### src/rtl/fwd_pkg.sv
// Shared types and select-code encoding for the forwarding / load-use hazard unit.
package fwd_pkg;

  localparam int unsigned SB_RW_W     = 8;
  localparam int unsigned SEL_SPECIAL = 0;

  typedef struct packed {
    logic               valid;
    logic [SB_RW_W-1:0] rw;
    logic               load;
  } sb_entry_t;

  function automatic int unsigned sel_regfile(input int unsigned depth);
    return depth + 1;
  endfunction

  function automatic int unsigned sel_width(input int unsigned depth);
    return $clog2(depth + 2);
  endfunction

endpackage

### src/rtl/fwd_match.sv
// Priority encoder: youngest valid scoreboard entry whose destination equals src.
module fwd_match
  import fwd_pkg::*;
#(
  parameter int unsigned DEPTH  = 2,
  parameter int unsigned REG_AW = 5,
  parameter int unsigned SW     = 2
) (
  input  sb_entry_t [DEPTH-1:0] entries,
  input  logic [REG_AW-1:0]     src,
  output logic                  hit_c,
  output logic [SW-1:0]         k_c,
  output logic                  load_c
);

  // Scan oldest to youngest so the lowest position is the last one assigned.
  always_comb begin
    hit_c  = 1'b0;
    k_c    = '0;
    load_c = 1'b0;
    for (int i = int'(DEPTH) - 1; i >= 0; i--) begin
      if ((src != '0) && entries[i].valid && (entries[i].rw == SB_RW_W'(src))) begin
        hit_c  = 1'b1;
        k_c    = SW'(i + 1);
        load_c = entries[i].load;
      end
    end
  end

endmodule

### src/rtl/fwd_hazard_unit.sv
// ID/EX forwarding select and load-use stall generator with a DEPTH-deep producer scoreboard.
// FWD_STORE_DATA_EN adds a forwarded store-data select instead of stalling stores on any hit.
module fwd_hazard_unit
  import fwd_pkg::*;
#(
  parameter  int unsigned DEPTH    = 2,
  parameter  int unsigned REG_AW   = 5,
  parameter  int unsigned LOAD_LAT = 2,
  localparam int unsigned SW       = sel_width(DEPTH)
) (
  input  logic              CLK,
  input  logic              Reset_L,
  input  logic              ID_Valid,
  input  logic [REG_AW-1:0] ID_Rs,
  input  logic [REG_AW-1:0] ID_Rt,
  input  logic [REG_AW-1:0] ID_Rw,
  input  logic              ID_RegWrite,
  input  logic              ID_MemRead,
  input  logic              ID_MemWrite,
  input  logic              UseShamt,
  input  logic              UseImmed,
  input  logic              Flush,
  output logic              Stall,
  output logic              EX_Valid,
  output logic [SW-1:0]     AluOpCtrlA,
  output logic [SW-1:0]     AluOpCtrlB
`ifdef FWD_STORE_DATA_EN
  ,
  output logic [SW-1:0]     StoreDataCtrl
`endif
);

  localparam logic [SW-1:0] SEL_RF = SW'(sel_regfile(DEPTH));
  localparam logic [SW-1:0] SEL_SP = SW'(SEL_SPECIAL);
  localparam logic [SW-1:0] LAT    = SW'(LOAD_LAT);

  sb_entry_t [DEPTH-1:0] sb_q, sb_d;
  logic                  ex_valid_q, ex_valid_d;
  logic [SW-1:0]         alu_a_q, alu_a_d, alu_b_q, alu_b_d;

  logic          a_hit, a_load, b_hit, b_load;
  logic [SW-1:0] a_k, b_k;
  logic          stall_a, stall_b, stall_s;
  logic          accept;

  fwd_match #(.DEPTH(DEPTH), .REG_AW(REG_AW), .SW(SW)) u_match_rs (
    .entries(sb_q), .src(ID_Rs), .hit_c(a_hit), .k_c(a_k), .load_c(a_load)
  );

  fwd_match #(.DEPTH(DEPTH), .REG_AW(REG_AW), .SW(SW)) u_match_rt (
    .entries(sb_q), .src(ID_Rt), .hit_c(b_hit), .k_c(b_k), .load_c(b_load)
  );

  assign stall_a = !UseShamt && a_hit && a_load && (a_k < LAT);
  assign stall_b = !UseImmed && b_hit && b_load && (b_k < LAT);

`ifdef FWD_STORE_DATA_EN
  logic          s_hit, s_load;
  logic [SW-1:0] s_k;
  logic [SW-1:0] sd_q, sd_d;

  fwd_match #(.DEPTH(DEPTH), .REG_AW(REG_AW), .SW(SW)) u_match_sd (
    .entries(sb_q), .src(ID_Rt), .hit_c(s_hit), .k_c(s_k), .load_c(s_load)
  );

  assign stall_s = ID_MemWrite && s_hit && s_load && (s_k < LAT);
`else
  // Without store-data forwarding the store must wait until its producer retires.
  assign stall_s = ID_MemWrite && b_hit;
`endif

  assign Stall  = ID_Valid && !Flush && (stall_a || stall_b || stall_s);
  assign accept = ID_Valid && !Stall && !Flush;

  // Scoreboard shift; a stalled or invalid ID slot enters as a bubble.
  always_comb begin
    sb_d = '0;
    if (!Flush) begin
      if (accept) begin
        sb_d[0].valid = ID_RegWrite && (ID_Rw != '0);
        sb_d[0].rw    = SB_RW_W'(ID_Rw);
        sb_d[0].load  = ID_MemRead;
      end
      for (int i = 1; i < int'(DEPTH); i++) begin
        sb_d[i] = sb_q[i-1];
      end
    end
  end

  always_comb begin
    ex_valid_d = 1'b0;
    alu_a_d    = SEL_RF;
    alu_b_d    = SEL_RF;
    if (accept) begin
      ex_valid_d = 1'b1;
      alu_a_d    = UseShamt ? SEL_SP : (a_hit ? a_k : SEL_RF);
      alu_b_d    = UseImmed ? SEL_SP : (b_hit ? b_k : SEL_RF);
    end
  end

`ifdef FWD_STORE_DATA_EN
  always_comb begin
    sd_d = SEL_RF;
    if (accept && ID_MemWrite && s_hit) begin
      sd_d = s_k;
    end
  end

  always_ff @(posedge CLK or negedge Reset_L) begin
    if (!Reset_L) begin
      sd_q <= SEL_RF;
    end else begin
      sd_q <= sd_d;
    end
  end

  assign StoreDataCtrl = sd_q;
`endif

  always_ff @(posedge CLK or negedge Reset_L) begin
    if (!Reset_L) begin
      sb_q       <= '0;
      ex_valid_q <= 1'b0;
      alu_a_q    <= SEL_RF;
      alu_b_q    <= SEL_RF;
    end else begin
      sb_q       <= sb_d;
      ex_valid_q <= ex_valid_d;
      alu_a_q    <= alu_a_d;
      alu_b_q    <= alu_b_d;
    end
  end

  assign EX_Valid   = ex_valid_q;
  assign AluOpCtrlA = alu_a_q;
  assign AluOpCtrlB = alu_b_q;

endmodule

### config.mk
export PLATFORM = ihp-sg13g2
export DESIGN_NAME = fwd_hazard_unit
export DESIGN_NICKNAME = d
export VERILOG_FILES = /design/src/rtl/fwd_pkg.sv /design/src/rtl/fwd_match.sv /design/src/rtl/fwd_hazard_unit.sv
export SDC_FILE = /design/constraint.sdc
export NUM_CORES = 1
export LEC_CHECK = 0
export BUFFER_PORTS_ARGS = -buffer_cell sg13g2_buf_2
export CORE_AREA = 20 20 83 86
export CTS_BUF_LIST = sg13g2_buf_4
export CTS_CLUSTER_SIZE = 8
export DETAILED_ROUTE_END_ITERATION = 10
export DIE_AREA = 0 0 103 106
export GPL_TIMING_DRIVEN = 0
export MAX_ROUTING_LAYER = Metal4
export PLACE_DENSITY = 0.71
export SYNTH_ARGS = -nofsm -noshare
export SYNTH_HDL_FRONTEND = slang
export SYNTH_SLANG_ARGS = --single-unit
### constraint.sdc
create_clock -name CLK -period 1.79 [get_ports CLK]
set_clock_uncertainty 0.1 [all_clocks]
set_input_delay 0.0895 -clock CLK [delete_from_list [all_inputs] [get_ports CLK]]
set_output_delay 0.0895 -clock CLK [all_outputs]
set_load 0.005 [all_outputs]
== After elaboration in Yosys (flattened, before gate mapping) ==
Index checks and enable logic that the tools add are counted.

* Flip-flop bits (word level): 25
* Bits of input ports: 24

* $lt $le $gt $ge: 2
* Equality and inequality tests: 4
* Mux-type cells: 21
* Reduce and logical (&&, ||, !) cells: 29

{| class="wikitable"
|+ Operators with widths
! cell !! count
|-
| $eq 8x5->1 || 4
|-
| $logic_and 1x1->1 || 20
|-
| $mux 2 || 10
|-
| $mux 20 || 1
|-
| $reduce_bool 5->1 || 3
|-
| $mux 10 || 1
|-
| $mux 1 || 9
|-
| $logic_not 1->1 || 4
|-
| $lt 2x2->1 const B || 2
|-
| $logic_or 1x1->1 || 2
|}

== Depth between registers and ports, before layout ==
Gate-level depths: netlist of the first run.

* Depth in word-level cells: 16
* Mapped depth: 5
* Depth with buffers taken out: 5

== Cells and area by module ==
A second synthesis of the first run with hierarchy kept.

* Cell total of the unflattened synthesis: 122
* Area total of the unflattened synthesis: 2075.7 um^2

{| class="wikitable"
|+ Modules (own cells, without submodules)
! module !! instances !! cells an instance !! area each (um^2)
|-
| fwd_hazard_unit || 1 || 66 || 1364.4
|-
| fwd_match || 2 || 28 || 355.6
|}

== Worst setup path after synthesis of the first run ==
No wires, ideal clock.

* Path type: input to register
* Start: input port ID_Rt[2]
* End: register sb_q[9] in the netlist's numbering
* Data arrival time: 912 ps
* Required time: 1570 ps
* Path slack: 658 ps
* Stages on the path: 5
* Cell sequence: nor4_2 > a221oi_1 > and3_2 > nor4_2 > and3_1

{| class="wikitable"
|+ RTL lines
! item !! line !! RTL
|-
| start: declaration || fwd_hazard_unit.sv:15 || <nowiki>input logic [REG_AW-1:0] ID_Rt,</nowiki>
|-
| end signal: assignment || fwd_hazard_unit.sv:122 || <nowiki>sb_q <= '0;</nowiki>
|-
| end signal: assignment || fwd_hazard_unit.sv:127 || <nowiki>sb_q <= sb_d;</nowiki>
|-
| end: declaration || fwd_hazard_unit.sv:37 || <nowiki>sb_entry_t [DEPTH-1:0] sb_q, sb_d;</nowiki>
|}

== Worst setup path in the final report of the first run ==
* Start: register sb_q[1] in the netlist's numbering
* End: register alu_a_q[0], in the netlist AluOpCtrlA[0]

* Longest elaborated chain between the ends: 13

{| class="wikitable"
|+ Ends and longest elaborated chain
! item !! line !! RTL
|-
| branches (longest 12 deep; another with $lt 2x2->1) || -- ||
|-
| $mux 2 * || fwd_hazard_unit.sv:94 || <nowiki>if (accept) begin</nowiki>
|-
| end signal: assignment || fwd_hazard_unit.sv:129 || <nowiki>alu_a_q <= alu_a_d;</nowiki>
|-
| end: declaration || fwd_hazard_unit.sv:39 || <nowiki>logic [SW-1:0] alu_a_q, alu_a_d, alu_b_q, alu_b_d;</nowiki>
|}

Every way passes the cells marked *.

==> run summary, run 1 <==
Post-route DRC: 0
min-delay worst type: in2async
Sink Count: 18
post-synthesis sequential area ratio: 0.503
Global Route Usage Sum: 0.0666
fin crit period: 1550 ps
Clock Tree Root: buf_4
Netlist cell types: 22
wl on Metal2: 2.11 mm
Boundary Pins: 30
antenna violations before repair: 0
clk slew on worst S/H paths: 40 ps
worst path arrival time: 1520 ps
Crit Path Class: reg2reg
layout filler cell count: 201
Antenna Violating Nets Remaining: 0
Yosys top cell by area: dfrbpq_1
row count: 16
CTS H-tree lvls: 2
area post-placement: 0.00204 sq mm
dpl hpwl: 2.80 mm
fmax: 0.643 GHz
storage element area: 882 sq um
drt pass-1 iters: 3
Post-Syn Area: 0.00175 sq mm
TAP cells: 0
Yosys warning count: 1
Max Used Layer: Metal4
Post-CTS Repair Setup Buffers: 0
Crit. End Element: register
PwrDens: 370 mW/mm^2
final setup violating endpoints: 0
# hold bufs at CTS: 11
vias in the first global route: 861
Tcrit/Tclk final: 0.868
buffers added on ports: 29
ANT cells: 0
area grow syn2layout: 31.3%
Synth Register Bits: 18
CTS buffer count: 5
Wirelength per Cell: 23.9 microns
max_slew headroom: 0.896
Pleak: 105 nW
outcome: complete, no violations
Clk Latency, worst-skew pair: 190 ps
peak supply drop: 2.73 mV
Via Count: 795
cell area after layout: 0.00230 sq mm
WL Metal3: 1.40 mm
CTS tree: built
max-fanout violation count: 0
DR WL Metal4: 4 microns
Worst Path Required: 1760 ps
maxcap violations: 0
final-report hold violation count: 0
Horiz. Die Dim: 103 microns
largest net degree at the start of global routing: 9
final worst slack: 236 ps
Synth area leaders: dfrbpq_1 (50%), xnor2_1 (8.3%), xor2_1 (5.8%)
WL final: 3.51 mm
Worst-Margin Slew: 260 ps
Nets: 171
Die ar.: 0.0109 sq mm
worst-path maximum fanout: 4
share of layout cells above drive strength 1: 0.272
CP startpoint kind: register
die height: 106 microns
core footprint: 0.00377 sq mm
Post-CTS Resized: 0
final RePlAce weighted congestion: 0.669
total negative setup slack: 0 ps
hold slack: 12.1 ps
Starting DRT DRC Count: 21
CTS Buffer Depth: 2
Initial Util: 0.464
area share of the largest cell type after synthesis: 0.503
grt ovf: 0
Final Max Tran Viols: 0
average instance area after synthesis: 18.1 sq um
post-synthesis cell count: 97
RSZ-0062 raised after global routing: no
Setup WS pre-CTS: 386 ps
multi-input gate area in the final layout: 833 sq um
post-synth net total: 121
first-pass GRT wire length: 5.44 mm
vias per cell: 5.41
==> state kept, by name, indices dropped and copies added, names as in the netlist <==
signal	flops
sb_q	13
AluOpCtrlA	2
AluOpCtrlB	2
EX_Valid	1
==> area by class of cell <==
cell class	instances	area share
Sequential cell	18	0.383
Clock inverter	2	0.00473
Multi-Input combinational cell	72	0.362
Clock buffer	5	0.0315
Timing Repair Buffer	43	0.202
Inverter	7	0.0166
==> kinds of logic after synthesis <==
kind of cell	synth area share
buffers and inverters	0.0217
XOR/XNOR	0.141
flip-flops	0.503
AND/OR/NAND/NOR	0.289
AO/OA/AOI/OAI	0.0455
==> layout by cell type, fill, tap and decap left out <==
master and count:
and2_1 9, a21oi_1 3, nor2_1 2, buf_2 29, and4_1 3, and4_2 1, xnor2_1 10, nand2b_2 1
buf_4 5, and3_2 1, nor4_1 2, inv_1 9, nand2b_1 3, dlygate4sd3_1 11, a221oi_1 3, xor2_1 7
nor4_2 3, nor2b_1 8, dfrbpq_1 18, o21ai_1 1, buf_1 3, nand4_1 1, nor3_1 3, or2_1 4
and3_1 2, nand2_1 5
==> final timing paths <==
check                                        from                      end  slack, ps  cells past startpoint
worst min register to register  sb_q[9]$_DFF_PN0_       sb_q[19]$_DFF_PN0_        190                      1
max in group asynchronous                 Reset_L        sb_q[4]$_DFF_PN0_       1040                      3
worst min-delay path                      Reset_L  AluOpCtrlB[0]$_DFF_PN1_         10                      1
min in group CLK                         ID_Valid  AluOpCtrlA[1]$_DFF_PN1_         50                      4
worst max register to register  sb_q[1]$_DFF_PN0_  AluOpCtrlA[0]$_DFF_PN1_        240                      6
worst max-delay path            sb_q[1]$_DFF_PN0_  AluOpCtrlA[0]$_DFF_PN1_        240                      6
==> worst max-delay path: stages (launching register included) <==
cell	delay, ps
dfrbpq_1	220
or2_1	130
a221oi_1	250
and3_2	240
or2_1	90
nor3_1	40
dlygate4sd3_1	380
==> power by group <==
part           switching (mW)  internal (mW)
clock network          0.0909          0.106
registers             0.00596          0.559
logic                  0.0376         0.0514
==> stage by stage <==
step	instances	utilization	power, mW
2_1_floorplan	97	-	0.603
3_3_place_gp	126	0.534	0.641
3_5_place_dp	129	0.540	0.645
4_1_cts	147	0.610	0.854
5_1_grt	147	0.610	0.878
6_report	147	0.610	0.851
==> cell usage after synthesis (all sizes together) <==
master / n
nand4: 1
and3: 3
inv: 7
o21ai: 1
nor2: 2
nor2b: 8
a221oi: 3
or2: 4
nor4: 5
and2: 9
nand2: 5
xnor2: 10
xor2: 7
dfrbpq: 18
nand2b: 4
a21oi: 3
and4: 4
nor3: 3
==> metal layers <==
metal   vias up  track usage
Metal1      442            -
Metal2      351        0.137
Metal3        2       0.0639
Metal4        0            0
Metal5        -            -
Note: power is estimated with default switching activity, not from simulation.
==> run 2: changes to the inputs <==
- CORE_AREA: 20 20 83 86 -> not set
- CORE_MARGIN: not set -> 20
- CORE_UTILIZATION: not set -> 40
- DIE_AREA: 0 0 103 106 -> not set
- PLACE_DENSITY: 0.71 -> 0.63
- TNS_END_PERCENT: not set -> 20
==> run summary, run 2 (synthesis gave the netlist of run 1 again) <==
ANT cells: 0 (unchanged)
Horiz. Die Dim: 106 microns (+3.1%)
maxcap violations: 0 (unchanged)
dpl cells: 129 (unchanged)
dpl hpwl: 2.79 mm (-0.36%)
Combinational Power Share: 0.104 (about the same)
FF-to-FF setup slack: 320 ps (+80 ps)
antenna violations before repair: 0 (unchanged)
Final Core Density: 0.578 (-0.0311)
Final Non-Filler Cells: 147 (unchanged)
CTS tree: built
vias in the first global route: 800 (-7.1%)
area grow syn2layout: 31.3% (unchanged)
Clock Power Share: 0.232 (about the same)
fin crit period: 1470 ps (-82.5 ps)
Final Max Tran Viols: 0 (unchanged)
hold slack: 7.21 ps (-4.91 ps)
Post-route DRC: 0 (unchanged)
Antenna Violating Nets Remaining: 0 (unchanged)
core footprint: 0.00398 sq mm (+5.4%)
Worst-Margin Slew: 223 ps (-37.1 ps)
CP startpoint kind: register
Global Route Usage Sum: 0.0622 (-0.00441)
Post-CTS Resized: 0 (unchanged)
CTS buffer count: 5 (unchanged)
outcome: complete, no violations
Sink Count: 18 (unchanged)
worst hold path startpoint: UseImmed
cell area after layout: 0.00230 sq mm (unchanged)
commonest non-fill, non-tap cell in the layout: buf_2
worst-path maximum fanout: 4 (unchanged)
area post-placement: 0.00204 sq mm (unchanged)
final worst slack: 318 ps (+82.5 ps)
min-delay worst type: in2reg
Clock Tree Root: buf_4
clk slew on worst S/H paths: 40 ps (about the same)
WL final: 3.42 mm (-2.5%)
fmax: 0.680 GHz (+5.6%)
vias per cell: 5.12 (-5.3%)
Starting DRT DRC Count: 44 (+110%)
Tcrit/Tclk final: 0.822 (-0.0461)
Initial Util: 0.441 (-0.0237)
worst r2r src: sb_q[1]$_DFF_PN0_
first-pass GRT wire length: 5.17 mm (-5.0%)
Sw Pwr: 0.134 mW (-0.53%)
final setup violating endpoints: 0 (unchanged)
Worst Path Required: 1760 ps (about the same)
largest net degree at the start of global routing: 9 (unchanged)
CTS Buffer Depth: 2 (unchanged)
Via Count: 753 (-5.3%)
Boundary Pins: 30 (unchanged)
final RePlAce weighted congestion: 0.627 (-6.2%)
Clk Latency, worst-skew pair: 180 ps (about the same)
RSZ-0062 raised after global routing: no
max_slew headroom: 0.911 (+0.0148)
final-report hold violation count: 0 (unchanged)
Wirelength per Cell: 23.3 microns (-2.5%)
most frequent cells in the layout: buf_2 (29), dfrbpq_1 (18), dlygate4sd3_1 (11)
buffers added on ports: 29 (unchanged)
Crit. End Element: register
Pleak: 114 nW (+8.3%)
worst setup path start: sb_q[1]$_DFF_PN0_
row count: 16 (unchanged)
Crit Path Class: reg2reg
max-fanout violation count: 0 (unchanged)
total negative setup slack: 0 ps (unchanged)
grt ovf: 0 (unchanged)
PwrDens: 369 mW/mm^2 (about the same)
Die ar.: 0.0113 sq mm (+3.3%)
Sw Ratio: 0.157 (-0.000709)
drt pass-1 iters: 3 (unchanged)
Most flops, register: sb_q
Int Power: 0.716 mW (about the same)
Nets: 171 (unchanged)
die height: 106 microns (+0.18%)
worst path arrival time: 1440 ps (-80 ps)
Tot Pwr: 0.850 mW (about the same)
CTS H-tree lvls: 2 (unchanged)
peak supply drop: 3.19 mV (+17%)
max FFs per register: 13 (unchanged)
TAP cells: 0 (unchanged)
Setup WS pre-CTS: 437 ps (+51.2 ps)
Flop pwr share: 0.665 (about the same)
share of layout cells above drive strength 1: 0.272 (unchanged)
run 2: per-layer routing:
layer   share of wire  global-route usage  vias to the layer above  wire length (microns)
Metal3           0.41              0.0619                        8                   1400
Metal2           0.58               0.125                      306                   1990
Metal5              0                   -                        -                      0
Metal4          0.011                   0                        0                     39
Metal1              -                   -                      439                      -
run 2: critical path, stage by stage (launching register included):
cell	delay [ps]
dfrbpq_1	220
or2_1	120
a221oi_1	210
and3_2	220
or2_1	80
nor3_1	40
dlygate4sd3_1	370
run 2: final cells by class:
cell class,count,area [sq um]
clock buffer,5,72.6
inverter,7,38.1
fill,237,1680
sequential,18,882
timing repair buffer,43,464
multi-input combinational,72,833
clock inverter,2,10.9
run 2: power by group through the flow:
stage	logic [mW]	clock network (mW)	registers, mW
after floorplan	0.0334	0	0.569
after global placement	0.0708	0	0.571
after detailed placement	0.0744	0	0.571
after CTS	0.0873	0.200	0.565
after global routing	0.0963	0.215	0.565
final	0.0881	0.197	0.565
run 2: path summary, 6_finish.rpt:
check / endpoint / cells past startpoint
max: AluOpCtrlA[0]$_DFF_PN1_ / 6
max reg2reg: AluOpCtrlA[0]$_DFF_PN1_ / 6
min reg2reg: sb_q[19]$_DFF_PN0_ / 1
min in group asynchronous: sb_q[11]$_DFF_PN0_ / 2
min: AluOpCtrlB[1]$_DFF_PN1_ / 3
max in group asynchronous: AluOpCtrlB[1]$_DFF_PN1_ / 3
run 2: repair_timing:
action | 4_1_cts | 5_1_grt
hold buffers | 10 | 1
hold endpoints to repair | 14 | 2
setup buffers | 0 | 0
==> run 3: changes to the inputs <==
- clock period: 1.79 -> 1.55 ns (I/O delays scaled with it)
==> run summary, run 3 (synthesis gave the netlist of run 1 again) <==
outcome: finished, violations left
failing checks: hold timing
Antenna Violating Nets Remaining: 0 (unchanged)
TAP cells: 0 (unchanged)
antenna violations before repair: 0 (unchanged)
vias per cell: 5.13 (+0.13%)
min-delay worst type: in2reg
first-pass GRT wire length: 5.21 mm (+0.70%)
Clock Power Share: 0.233 (about the same)
CTS H-tree lvls: 2 (unchanged)
Clk Latency, worst-skew pair: 190 ps (about the same)
worst r2r path cells: 6 (unchanged)
max FFs per register: 13 (unchanged)
CTS tree: built
# hold bufs at CTS: 11 (+1)
CTS Buffer Depth: 2 (unchanged)
final-report hold violation count: 1 (+1)
RSZ-0062 raised after global routing: no
vias in the first global route: 806 (+0.75%)
Combinational Power Share: 0.104 (about the same)
Tcrit/Tclk final: 0.949 (+0.127)
DR WL Metal4: 39 microns (unchanged)
worst-path maximum fanout: 4 (unchanged)
most frequent cells in the layout: buf_2 (29), dfrbpq_1 (18), dlygate4sd3_1 (11)
dpl hpwl: 2.79 mm (unchanged)
WL final: 3.42 mm (about the same)
die height: 106 microns (unchanged)
Post-CTS Resized: 0 (unchanged)
maxcap violations: 0 (unchanged)
Int Power: 0.827 mW (+15%)
Crit. End Element: register
Initial Util: 0.441 (unchanged)
area grow syn2layout: 31.3% (unchanged)
drt pass-1 iters: 3 (unchanged)
final setup violating endpoints: 0 (unchanged)
Starting DRT DRC Count: 47 (+6.8%)
row count: 16 (unchanged)
final worst slack: 78.4 ps (-240 ps)
Worst-Margin Slew: 223 ps (-0.0210 ps)
peak supply drop: 3.69 mV (+15%)
Post-CTS Repair Setup Buffers: 0 (unchanged)
CTS buffer count: 5 (unchanged)
Post-route DRC: 0 (unchanged)
WL Metal3: 1.40 mm (unchanged)
Global Route Usage Sum: 0.0623 (+0.000132)
ANT cells: 0 (unchanged)
Crit Path Class: reg2reg
CP startpoint kind: register
Pleak: 114 nW (unchanged)
share of layout cells above drive strength 1: 0.272 (unchanged)
Via Count: 754 (+0.13%)
Most flops, register: sb_q
worst hold path startpoint: UseImmed
Sw Ratio: 0.158 (+0.00105)
worst r2r src: sb_q[1]$_DFF_PN0_
final RePlAce weighted congestion: 0.627 (unchanged)
worst path arrival time: 1440 ps (about the same)
Wirelength per Cell: 23.3 microns (about the same)
Horiz. Die Dim: 106 microns (unchanged)
commonest non-fill, non-tap cell in the layout: buf_2
Clock Tree Root: buf_4
largest net degree at the start of global routing: 9 (unchanged)
Max Used Layer: Metal4
clk slew on worst S/H paths: 40 ps (about the same)
buffers added on ports: 29 (unchanged)
grt ovf: 0 (unchanged)
Final Max Tran Viols: 0 (unchanged)
Boundary Pins: 30 (unchanged)
fin crit period: 1470 ps (-0.00690 ps)
Nets: 171 (unchanged)
layout filler cell count: 237 (unchanged)
wl on Metal2: 1.99 mm (+0.15%)
Die ar.: 0.0113 sq mm (unchanged)
max-fanout violation count: 0 (unchanged)
Final Core Density: 0.578 (unchanged)
worst setup path start: sb_q[1]$_DFF_PN0_
core footprint: 0.00398 sq mm (unchanged)
total negative setup slack: 0 ps (unchanged)
PwrDens: 427 mW/mm^2 (+16%)
fmax: 0.680 GHz (about the same)
Setup WS pre-CTS: 209 ps (-228 ps)
Flop pwr share: 0.664 (about the same)
Worst Path Required: 1520 ps (-240 ps)
hold slack: -1.66 ps (-8.87 ps)
Sw Pwr: 0.156 mW (+16%)
Sink Count: 18 (unchanged)
max_slew headroom: 0.911 (about the same)
Hold Path Cell Cnt: 3 (unchanged)
-- run 3: cell counts in the layout (fill, tap and decap cells not counted) --
Identical to the previous run, type by type.
-- run 3: metrics by stage --
stage / power (mW) / instances / instance area [sq um]
after floorplan: 0.696 / 97 / 1750
after global placement: 0.741 / 126 / 2020
after detailed placement: 0.745 / 129 / 2040
after CTS: 0.986 / 147 / 2300
after global routing: 1.01 / 147 / 2300
final: 0.983 / 147 / 2300
-- run 3: per-layer routing --
| metal | up-vias | track usage |
|---|---|---|
| Metal1 | 439 | - |
| Metal2 | 307 | 0.125 |
| Metal3 | 8 | 0.0619 |
| Metal4 | 0 | 0 |
| Metal5 | - | - |
-- run 3: path summary, 6_finish.rpt --
path / slack (ps) / endpoint
max reg2reg: 80 / AluOpCtrlA[0]$_DFF_PN1_
max: 80 / AluOpCtrlA[0]$_DFF_PN1_
min in group asynchronous: 350 / sb_q[11]$_DFF_PN0_
min reg2reg: 210 / sb_q[19]$_DFF_PN0_
max in group asynchronous: 710 / AluOpCtrlB[1]$_DFF_PN1_
min: -2 / AluOpCtrlB[1]$_DFF_PN1_
-- run 3: final cells by class --
type / instances / area, sq um / share of cell area
sequential: 18 / 882 / 0.383
multi-input combinational: 72 / 833 / 0.362
inverter: 7 / 38.1 / 0.0166
clock buffer: 5 / 72.6 / 0.0315
timing repair buffer: 43 / 464 / 0.202
clock inverter: 2 / 10.9 / 0.00473
-- run 3: worst max-delay path, stage by stage, from the launching register on --
cell and delay [ps]:
dfrbpq_1 220, or2_1 120, a221oi_1 210, and3_2 220
or2_1 80, nor3_1 40, dlygate4sd3_1 370
-- run 3: power groups by stage --
| stage | logic (mW) | clock network, mW | registers, mW |
|---|---|---|---|
| after floorplan | 0.0385 | 0 | 0.658 |
| after global placement | 0.0817 | 0 | 0.659 |
| after detailed placement | 0.0859 | 0 | 0.659 |
| after CTS | 0.102 | 0.232 | 0.652 |
| after global routing | 0.111 | 0.248 | 0.653 |
| final | 0.102 | 0.228 | 0.652 |
